[src/rtl/jogo_pkg.sv]
// rtl/jogo_pkg.sv - shared state encodings and idle-timeout sizing for the game control unit
package jogo_pkg;

  typedef enum logic [3:0] {
    INICIAL        = 4'd0,
    PREPARA        = 4'd1,
    ESPERA_MACRO   = 4'd2,
    REG_MACRO      = 4'd3,
    ESPERA_MICRO   = 4'd4,
    REG_MICRO      = 4'd5,
    LE_ESTADO      = 4'd6,
    VERIFICA       = 4'd7,
    TROCA          = 4'd8,
    ATUALIZA_MACRO = 4'd9,
    FIM            = 4'd10
  } estado_t;

  localparam int TIMEOUT_CYCLES_DEFAULT = 50_000_000;

  // Keeps a one-cycle timeout from collapsing the counter to zero bits.
  function automatic int cnt_width(input int cycles);
    return (cycles > 1) ? $clog2(cycles) : 1;
  endfunction

  localparam int TIMEOUT_WIDTH_DEFAULT = cnt_width(TIMEOUT_CYCLES_DEFAULT);

endpackage

[src/rtl/contador_timeout.sv]
// rtl/contador_timeout.sv - idle-cycle counter pulsing fim on its terminal count
module contador_timeout #(
  parameter int CYCLES = 8,
  parameter int WIDTH  = 3
) (
  input  logic clock,
  input  logic reset,
  input  logic clear,
  input  logic enable,
  output logic fim
);

  localparam logic [WIDTH-1:0] LAST = WIDTH'(CYCLES - 1);

  logic [WIDTH-1:0] count;

  always_ff @(posedge clock) begin
    if (reset || clear) begin
      count <= '0;
    end else if (enable) begin
      count <= (count == LAST) ? '0 : count + WIDTH'(1);
    end
  end

  assign fim = enable && !clear && (count == LAST);

endmodule

[src/rtl/unidade_controle_jogo.sv]
// rtl/unidade_controle_jogo.sv - Moore FSM sequencing the ultimate tic-tac-toe datapath
// Optional idle-player forfeit built only when JOGADA_TIMEOUT_EN is defined.
module unidade_controle_jogo
  import jogo_pkg::*;
#(
  parameter int TIMEOUT_CYCLES = TIMEOUT_CYCLES_DEFAULT
) (
  input  logic       clock,
  input  logic       reset,
  input  logic       iniciar,
  input  logic       tem_jogada,
  input  logic       escolhe_macro,
  input  logic       fim_jogo,
  output logic       zeraEdge,
  output logic       zeraR_micro,
  output logic       zeraR_macro,
  output logic       zeraFlipFlopT,
  output logic       registraR_macro,
  output logic       registraR_micro,
  output logic       sinal_macro,
  output logic       troca_jogador,
  output logic       pronto,
  output logic       timeout,
  output logic [3:0] db_estado
);

  estado_t estado, proximo;
  logic    expira;

`ifdef JOGADA_TIMEOUT_EN
  logic em_espera;
  logic timeout_q;

  assign em_espera = (estado == ESPERA_MACRO) || (estado == ESPERA_MICRO);

  contador_timeout #(
    .CYCLES (TIMEOUT_CYCLES),
    .WIDTH  (cnt_width(TIMEOUT_CYCLES))
  ) u_contador (
    .clock  (clock),
    .reset  (reset),
    .clear  (!em_espera || tem_jogada),
    .enable (em_espera),
    .fim    (expira)
  );

  // Flag is sticky through FIM so the top level can report why the game ended.
  always_ff @(posedge clock) begin
    if (reset || proximo == PREPARA) begin
      timeout_q <= 1'b0;
    end else if (proximo == FIM && expira) begin
      timeout_q <= 1'b1;
    end
  end

  assign timeout = timeout_q;
`else
  logic unused_cfg;

  assign unused_cfg = (TIMEOUT_CYCLES > 0);
  assign expira     = 1'b0;
  assign timeout    = 1'b0;
`endif

  always_ff @(posedge clock) begin
    if (reset) begin
      estado <= INICIAL;
    end else begin
      estado <= proximo;
    end
  end

  always_comb begin
    proximo = INICIAL;
    case (estado)
      INICIAL:        proximo = iniciar ? PREPARA : INICIAL;
      PREPARA:        proximo = ESPERA_MACRO;
      ESPERA_MACRO: begin
        if (tem_jogada)  proximo = REG_MACRO;
        else if (expira) proximo = FIM;
        else             proximo = ESPERA_MACRO;
      end
      REG_MACRO:      proximo = ESPERA_MICRO;
      ESPERA_MICRO: begin
        if (tem_jogada)  proximo = REG_MICRO;
        else if (expira) proximo = FIM;
        else             proximo = ESPERA_MICRO;
      end
      REG_MICRO:      proximo = LE_ESTADO;
      LE_ESTADO:      proximo = VERIFICA;
      VERIFICA:       proximo = fim_jogo ? FIM : TROCA;
      TROCA:          proximo = escolhe_macro ? ESPERA_MACRO : ATUALIZA_MACRO;
      ATUALIZA_MACRO: proximo = ESPERA_MICRO;
      FIM:            proximo = iniciar ? PREPARA : FIM;
      default:        proximo = INICIAL;
    endcase
  end

  always_comb begin
    zeraEdge        = 1'b0;
    zeraR_micro     = 1'b0;
    zeraR_macro     = 1'b0;
    zeraFlipFlopT   = 1'b0;
    registraR_macro = 1'b0;
    registraR_micro = 1'b0;
    sinal_macro     = 1'b0;
    troca_jogador   = 1'b0;
    pronto          = 1'b0;
    case (estado)
      PREPARA: begin
        zeraEdge      = 1'b1;
        zeraR_micro   = 1'b1;
        zeraR_macro   = 1'b1;
        zeraFlipFlopT = 1'b1;
      end
      ESPERA_MACRO: sinal_macro = 1'b1;
      REG_MACRO: begin
        sinal_macro     = 1'b1;
        registraR_macro = 1'b1;
      end
      REG_MICRO:      registraR_micro = 1'b1;
      TROCA:          troca_jogador   = 1'b1;
      // Macro cell is redirected to the micro cell just played.
      ATUALIZA_MACRO: registraR_macro = 1'b1;
      FIM:            pronto          = 1'b1;
      default: ;
    endcase
  end

  assign db_estado = estado;

endmodule
[config.mk]
export PLATFORM = asap7
export DESIGN_NAME = unidade_controle_jogo
export DESIGN_NICKNAME = d
export VERILOG_FILES = /design/src/rtl/jogo_pkg.sv /design/src/rtl/contador_timeout.sv /design/src/rtl/unidade_controle_jogo.sv
export SDC_FILE = /design/constraint.sdc
export NUM_CORES = 1
export LEC_CHECK = 0
export ABC_CLOCK_PERIOD_IN_PS = 130
export BUFFER_PORTS_ARGS = -buffer_cell BUFx4_ASAP7_75t_R
export CORE_AREA = 1 1 5.1 5.3
export CORNER = BC
export DETAILED_ROUTE_END_ITERATION = 10
export DIE_AREA = 0 0 6.1 6.3
export SLEW_MARGIN = 0
export SYNTH_ARGS = -nofsm -noshare
export SYNTH_HDL_FRONTEND = slang
export SYNTH_SLANG_ARGS = --single-unit
[constraint.sdc]
# times in ps, capacitances in fF
create_clock -name clock -period 130 [get_ports clock]
set_input_delay 13 -clock clock [delete_from_list [all_inputs] [get_ports clock]]
set_output_delay 13 -clock clock [all_outputs]
set_load 0.5 [all_outputs]
==> summary.txt, run 1 <==
Total global routing overflow = 0
Total power draw = 0.222 mW
Worst Path Max Fanout = 6
Post-synth top area share = 21.2%
Max reg flops = 4
HPWL Detailed = 97.4 µm
Measured slew at the worst slew-check pin = 28.2 ps
Post-synthesis sequential area ratio = 21.2%
Core area = 16.4 µm²
Placed Area = 8.31 µm²
Hold buffers post-CTS = 0
DRT Pass-1 Iters = 2
PwrDens = 20500 nW/µm²
Max Slew Vio Count = 0
Fmax = 6440 MHz
Layout Cells excl Fill = 110
# clock sinks = 4
Hold Crit Class = in -> reg
Die area = 38.4 µm²
Violated checks = setup timing
Leakage = 10.1 nW
Final WS setup = -25.2 ps
Sequential Area = 1.20 µm²
Worst Hold Slack = 9.72 ps
Row cnt = 15
Max-slew headroom = 91.2%
Bufs on Longest Clock Path = 2
Chip width = 6.10 µm
Final Net Count = 87
Fin crit share = 119%
Synthesized cell area = 5.50 µm²
Hold Vio Cnt, Final = 0
Post-route ant nets = 0
CP Class = reg -> out
Finished Core Util = 66.2%
Die Span Y = 6.30 µm
Asr flop ratio synth = 0%
Max cap viols = 0
First-pass GRT wire length = 216 µm
Clock Skew = 1.59 ps
CTS tree = done
RSZ-0062 raised after global routing = true
Startpoint Class = flip-flop
Setup crit start = db_estado[3]$_SDFF_PP0_
R2R cell count = 5
Setup TNS = -225 ps
# DRC = 0
Worst VDD drop = 5090 µV
Critical-path cell list = BUFx6f -> BUFx6f -> AND4x2 -> BUFx4f
Number of instances in the placed design = 96
GPL Wtd Cong = 0.463
Critical R2R Capture = db_estado[0]$_SDFF_PP0_
Area Overhead vs Synth = 97.6%
CP max stage delay = 38 ps
Multi-input gate area = 3.56 µm²
Synth Warn # = 1
Cells after Synth = 47
Clock-pin slew on the worst setup and hold paths = 9 ps
Critical R2R Launch = db_estado[1]$_SDFF_PP0_
Total CTS buffers = 3
Vias/cell = 4.84
Slowest CP cell = DFFHQNx1
CP most frequent cell = BUFx6f
Vias in the first global route = 527
First DRT Iteration DRCs = 17
Synth Register Bits = 4
Synth top area cells = DFFHQNx1 (21%), AND2x2 (9.5%), OA21x2 (9.3%)
I/O pin cnt = 20
Crit path DAT = 142 ps
Post-synth net total = 53
Worst setup path endpoint = zeraFlipFlopT
Status = finished, violations left
Largest net degree at the start of global routing = 8
Crit. path cell count = 4
CTS H-Tree Depth = 1
Clk Latency, worst-skew pair = 26 ps
Reg2reg setup slack = -14 ps
Vias = 532
Share of layout cells above drive strength 1 = 81.3%
Routed len/inst = 1.23 µm
Critical Path Sink Type = output pin
Port Buffers = 18
Root Driver = BUFx2
Largest area contributor in the netlist = DFFHQNx1
Initial Utilization = 33.5%
Commonest cells in the netlist = AND2x2 (6), AND3x1 (5), OA21x2 (5)
N_diodes = 0
Mean Syn Cell Area = 0.117 µm²
Top FF cell, synth = DFFHQNx1
Leading cell type by number of instances after synthesis = AND2x2
Period minus WS final = 155 ps
WP buf/inv = 3
Required @ worst endpoint = 117 ps
Pre-CTS WS = -7.97 ps
Fill cells = 93
Post-Route WL = 135 µm
CP top delay family = buffers and inverters
Final instance area = 10.9 µm²
Final setup viols = 13
Synth cell types = 22
Gr usage total = 4.52%
## final cells by class
class / count / area share, %
Timing Repair Buffer: 36 / 41.1
Multi-Input combinational cell: 30 / 32.8
Sequential cell: 4 / 11.0
Tap cell: 30 / 8.05
Inverter: 5 / 4.03
Clock buffer: 4 / 2.68
Tie cell: 1 / 0.403
## worst min path at each step
| stage | cells past startpoint | from | slack, ps | end |
|---|---|---|---|---|
| 2_1_floorplan | 2 | reset | 19 | db_estado[2]$_SDFF_PP0_ |
| 3_3_place_gp | 3 | reset | 37 | db_estado[2]$_SDFF_PP0_ |
| 3_5_place_dp | 3 | reset | 37 | db_estado[2]$_SDFF_PP0_ |
| 4_1_cts | 3 | reset | 10 | db_estado[2]$_SDFF_PP0_ |
| 5_1_grt | 3 | reset | 9 | db_estado[2]$_SDFF_PP0_ |
| 6_report | 3 | reset | 10 | db_estado[2]$_SDFF_PP0_ |
## what timing repair did
action                                  in CTS  in global routing
endpoints found under the setup margin      16                 16
pin swaps                                    6                  4
gates resized for setup                     24                 19
setup buffers                                6                  4
gates cloned                                 0                  0
hold endpoints to repair                     0                  0
## layout by cell type, fill, tap and decap left out, types with 3 or more instances in the layout
master / n
BUFx6f: 17
AND2x2: 3
AND3x1: 4
BUFx4f: 8
AND2x4: 3
BUFx3: 5
BUFx2: 4
OA21x2: 5
BUFx4: 6
## per-layer routing
| metal | wire length [µm] | vias to the layer above | share of wire, % | global-route usage (%) |
|---|---|---|---|---|
| M6 | 0 | 0 | 0 | 0 |
| M5 | 4 | 0 | 3.0 | 1.52 |
| M3 | 67 | 31 | 50 | 8.71 |
| M7 | 0 | - | 0 | 0 |
| M4 | 14 | 10 | 10 | 2.64 |
| M1 | - | 220 | - | - |
| M2 | 49 | 271 | 36 | 9.34 |
## cells by family (layout without fill, tap and decap cells)
group,count (synthesis),in the layout,synth area share [%]
and+or+nand+nor,16,16,27.3
AOI/OAI and AO/OA,12,12,24.7
buffers and inverters,12,45,19.9
DFF,4,4,21.2
xor gates and xnor gates,2,2,6.10
other,1,1,0.796
## where the power goes
group | internal, mW | total (mW) | switching, mW
clock | 0.0402 | 0.0621 | 0.0219
sequential | 0.0522 | 0.0565 | 0.00436
combinational | 0.0685 | 0.104 | 0.0353
total | 0.161 | 0.222 | 0.0615
## worst reg2reg max path: cells and delay by family, from the launching register on
| family | cells | stage delay (ps) |
|---|---|---|
| simple gates | 1 | 16 |
| flops | 1 | 48 |
| xor+xnor | 1 | 22 |
| buf+inv | 2 | 30 |
| compound gates | 1 | 18 |
(Power assumes the default switching activity.)
==> run 2: changes to the inputs <==
Settings changed: ABC_CLOCK_PERIOD_IN_PS 130 to 150.
Clock period 130 ps to 150 ps, I/O delays scaled along.
==> run 2 against run 1 <==
Cell area decreased by 7.0%. Clock skew decreased by 0.52 ps. Cell count decreased by 0.91%. Count of clock-buffer cells in the layout decreased by 1. Clock power decreased by 31%. Largest cell class unchanged. Global-route usage increased by 0.056 points. Die area unchanged. The flow still finishes with violations (setup timing). Critical endpoint unchanged.
==> summary.txt, run 2 (synthesis results as in run 1) <==
First-pass GRT wire length = 206 µm
Share of layout cells above drive strength 1 = 78.5%
Worst Hold Slack = 11.0 ps
Clk Latency, worst-skew pair = 26 ps
Clock Skew = 1.06 ps
M4 WL = 15 µm
Setup TNS = -1.37 ps
Row cnt = 15
Routed len/inst = 1.24 µm
Vias = 543
Root Driver = BUFx2
CTS tree = done
Required @ worst endpoint = 135 ps
Post-Route WL = 135 µm
WL M3 = 64 µm
Multi-input gate area = 3.60 µm²
Commonest non-fill, non-tap cell in the layout = BUFx3
Port Buffers = 18
WL M2 = 47 µm
Worst VDD drop = 4160 µV
Fill cells = 92
Most frequent cells in the layout = BUFx3 (14), BUFx4 (10), BUFx4f (7)
Area Overhead vs Synth = 83.8%
Leakage = 8.49 nW
Startpoint Class = flip-flop
Reg2reg setup slack = 3 ps
Total global routing overflow = 0
Hold buffers post-CTS = 0
Clock-pin slew on the worst setup and hold paths = 8 ps
PwrDens = 16200 nW/µm²
GPL Wtd Cong = 0.459
Final Net Count = 87
Layout Cells excl Fill = 109
Hold Vio Cnt, Final = 0
Vias/cell = 4.98
Total CTS buffers = 3
Max cap viols = 0
Chip width = 6.10 µm
Period minus WS final = 150 ps
Pre-CTS WS = 10.5 ps
Max-slew headroom = 90.3%
Core area = 16.4 µm²
Final setup viols = 4
Measured slew at the worst slew-check pin = 31.0 ps
Die area = 38.4 µm²
Fmax = 6650 MHz
Critical Path Sink Type = output pin
Worst Path Max Fanout = 6
Post-route ant nets = 0
I/O pin cnt = 20
CTS H-Tree Depth = 1
Max reg flops = 4
# DRC = 0
Vias in the first global route = 475
Crit path DAT = 135 ps
DRT Pass-1 Iters = 2
Status = finished, violations left
Gr usage total = 4.58%
Hold Crit Class = in -> reg
First DRT Iteration DRCs = 9
CP Class = reg -> out
N_diodes = 0
Largest net degree at the start of global routing = 9
Die Span Y = 6.30 µm
Final WS setup = -0.434 ps
Sequential Area = 1.18 µm²
HPWL Detailed = 91.7 µm
Number of instances in the placed design = 91
Initial Utilization = 33.5%
Violated checks = setup timing
Fin crit share = 100%
Finished Core Util = 61.6%
RSZ-0062 raised after global routing = true
Max Slew Vio Count = 0
# clock sinks = 4
Bufs on Longest Clock Path = 2
[run 2: layout make-up]
cell class                 instances  share of cell area (%)
tap                               30                    8.66
sequential                         4                    11.7
tie                                1                   0.433
multi-input combinational         30                    35.6
inverter                           5                    3.90
timing repair buffer              36                    37.5
clock buffer                       3                    2.16
[run 2: worst paths after layout]
check / startpoint / to / cells past startpoint
worst min register to register: db_estado[0]$_SDFF_PP0_ / db_estado[0]$_SDFF_PP0_ / 1
worst max register to register: db_estado[3]$_SDFF_PP0_ / db_estado[0]$_SDFF_PP0_ / 7
worst min-delay path: reset / db_estado[2]$_SDFF_PP0_ / 3
worst max-delay path: db_estado[0]$_SDFF_PP0_ / zeraFlipFlopT / 3
[run 2: critical path, stage by stage (launching register included)]
cell and delay [ps]:
DFFHQNx2 52, INVx3 10, AND4x2 32, BUFx4f 15
[run 2: routing by layer]
metal	track usage (%)	vias to the layer above	share of wire (%)
M1	-	219	-
M2	8.61	274	35
M3	8.62	35	47
M4	2.52	15	11
M5	2.83	0	5.2
M6	0	0	0
M7	0	-	0
[run 2: timing repair]
item / in CTS / in global routing
endpoints found under the setup margin: 8 / 8
setup buffers: 11 / 4
resized for setup: 8 / 13
pin swaps: 2 / 2
[run 2: power by group]
part           switching (mW)  internal (mW)  leakage [nW]
Sequential            0.00314         0.0450         0.694
Clock                  0.0166         0.0263         0.130
Combinational          0.0268         0.0463          7.66
[run 2: metrics by stage]
step                power [mW]  area [µm²]
detailed placement       0.106        7.92
CTS                      0.158        9.35
floorplan               0.0862        5.50
finish                   0.164        10.1
global route             0.169        10.1
global placement         0.106        7.92
==> run 3: changes to the inputs <==
Settings changed: ABC_CLOCK_PERIOD_IN_PS 150 to 135, CTS_BUF_LIST from default to BUFx4_ASAP7_75t_R BUFx8_ASAP7_75t_R.
Clock period 150 ps to 135 ps, I/O delays scaled along.
==> run 3 against run 2 <==
The run still ends with setup timing unresolved. First-iteration DRC count decreased by 11%. Global-route usage increased by 0.38 points. Register-to-register slack got worse by 18 ps. Cell count increased by 6.4%. Clock power increased by 110%. Cell area increased by 14%. Utilization increased by 8.4 points. Sequential power increased by 13%. Wire length increased by 8.1%. Critical path type unchanged.
==> summary.txt, run 3 (synthesis results as in run 1) <==
GPL Wtd Cong = 0.480
Hold buffers post-CTS = 0
Total CTS buffers = 3
First-pass GRT wire length = 235 µm
Fill cells = 83
Pre-CTS WS = -4.11 ps
Vias/cell = 5.00
Final Net Count = 93
Most frequent cells in the layout = BUFx6f (19), BUFx4 (14), BUFx3 (11)
Clock-pin slew on the worst setup and hold paths = 8 ps
Max Slew Vio Count = 0
Period minus WS final = 160 ps
Max reg flops = 4
Gr usage total = 4.96%
CP top delay family = flip-flops
CP most frequent cell = BUFx6f
WL M2 = 50 µm
M4 WL = 18 µm
PwrDens = 21500 nW/µm²
WP buf/inv = 2
Row cnt = 15
Hold Vio Cnt, Final = 0
Critical Path Sink Type = output pin
RSZ-0062 raised after global routing = true
Die area = 38.4 µm²
Status = finished, violations left
Area Overhead vs Synth = 109%
HPWL Detailed = 96.8 µm
First DRT Iteration DRCs = 8
Chip width = 6.10 µm
Root Driver = BUFx4
Placed Area = 8.37 µm²
Clk Latency, worst-skew pair = 33 ps
Core area = 16.4 µm²
CP max stage delay = 48 ps
Post-Route WL = 146 µm
Hold Crit Class = in -> reg
Vias in the first global route = 567
CTS H-Tree Depth = 1
Routed len/inst = 1.26 µm
DRT Pass-1 Iters = 2
N_diodes = 0
Startpoint Class = flip-flop
Measured slew at the worst slew-check pin = 27.4 ps
Fmax = 6240 MHz
Leakage = 10.7 nW
Total global routing overflow = 0
Violated checks = setup timing
Post-route ant nets = 0
Max-slew headroom = 91.4%
Worst VDD drop = 5880 µV
Die Span Y = 6.30 µm
Commonest non-fill, non-tap cell in the layout = BUFx6f
Slowest CP cell = DFFHQNx2
Port Buffers = 18
# DRC = 0
Required @ worst endpoint = 122 ps
WL M3 = 73 µm
Clock Skew = 0.681 ps
Largest net degree at the start of global routing = 9
Fin crit share = 119%
Max cap viols = 0
I/O pin cnt = 20
Vias = 580
Critical-path cell list = BUFx6f -> XOR2x1 -> AND3x2 -> BUFx6f
Share of layout cells above drive strength 1 = 81.4%
Initial Utilization = 33.5%
Final instance area = 11.5 µm²
Worst Path Max Fanout = 4
Crit path DAT = 147 ps
CP Class = reg -> out
Final setup viols = 15
# clock sinks = 4
CTS tree = done
Final WS setup = -25.2 ps
Bufs on Longest Clock Path = 2
run 3: per-layer routing:
metal,up-vias,global-route usage [%],share of wire [%]
M5,0,1.52,2.1
M2,301,9.20,34
M3,36,9.76,50
M1,233,-,-
M6,0,0,0
M4,10,3.90,12
M7,-,0,0
run 3: timing repair:
action	4_1_cts	5_1_grt
setup buffers	10	6
pin swaps	9	4
setup endpoints to repair	14	16
resized for setup	26	13
hold endpoints to repair	0	0
run 3: final cells by class:
class | instances | area (µm²) | area share [%]
well taps | 30 | 0.875 | 7.62
inverters | 5 | 0.423 | 3.68
tie cells | 1 | 0.0437 | 0.381
flip-flops and latches | 4 | 1.20 | 10.4
clock buffers | 4 | 0.408 | 3.56
repair buffers | 42 | 4.99 | 43.5
multi-input cells | 30 | 3.54 | 30.9
run 3: worst min-delay path, delay by kind of cell:
kind                   cells  cell delay (ps)
AO/OA/AOI/OAI              1               12
buffers and inverters      2               20
run 3: path summary, 6_finish.rpt:
kind / from / slack, ps / cells after the start / endpoint
max: db_estado[1]$_SDFF_PP0_ / -25 / 4 / registraR_macro
min: reset / 2 / 3 / db_estado[2]$_SDFF_PP0_
max reg2reg: db_estado[1]$_SDFF_PP0_ / -16 / 7 / db_estado[0]$_SDFF_PP0_
min reg2reg: db_estado[3]$_SDFF_PP0_ / 73 / 3 / db_estado[1]$_SDFF_PP0_
run 3: through the flow:
step / power, mW / instances / util (%) / hold WS [ps] / setup TNS [ps]
after CTS: 0.234 / 110 / 64.0 / 2.52 / -241
after floorplan: 0.0961 / 47 / - / 19.6 / -5.85
after global placement: 0.124 / 96 / 51.0 / 37.3 / -7.14
final: 0.247 / 116 / 70.0 / 2.31 / -269
after global routing: 0.254 / 116 / 70.0 / 2.81 / -314
after detailed placement: 0.124 / 96 / 51.0 / 37.2 / -6.13
run 3: power by group:
group / leakage (nW) / internal, mW / switching [mW] / total (mW)
Sequential: 0.737 / 0.0502 / 0.00409 / 0.0543
Combinational: 9.70 / 0.0675 / 0.0343 / 0.102
Clock: 0.304 / 0.0699 / 0.0212 / 0.0911
Total: 10.7 / 0.188 / 0.0596 / 0.247
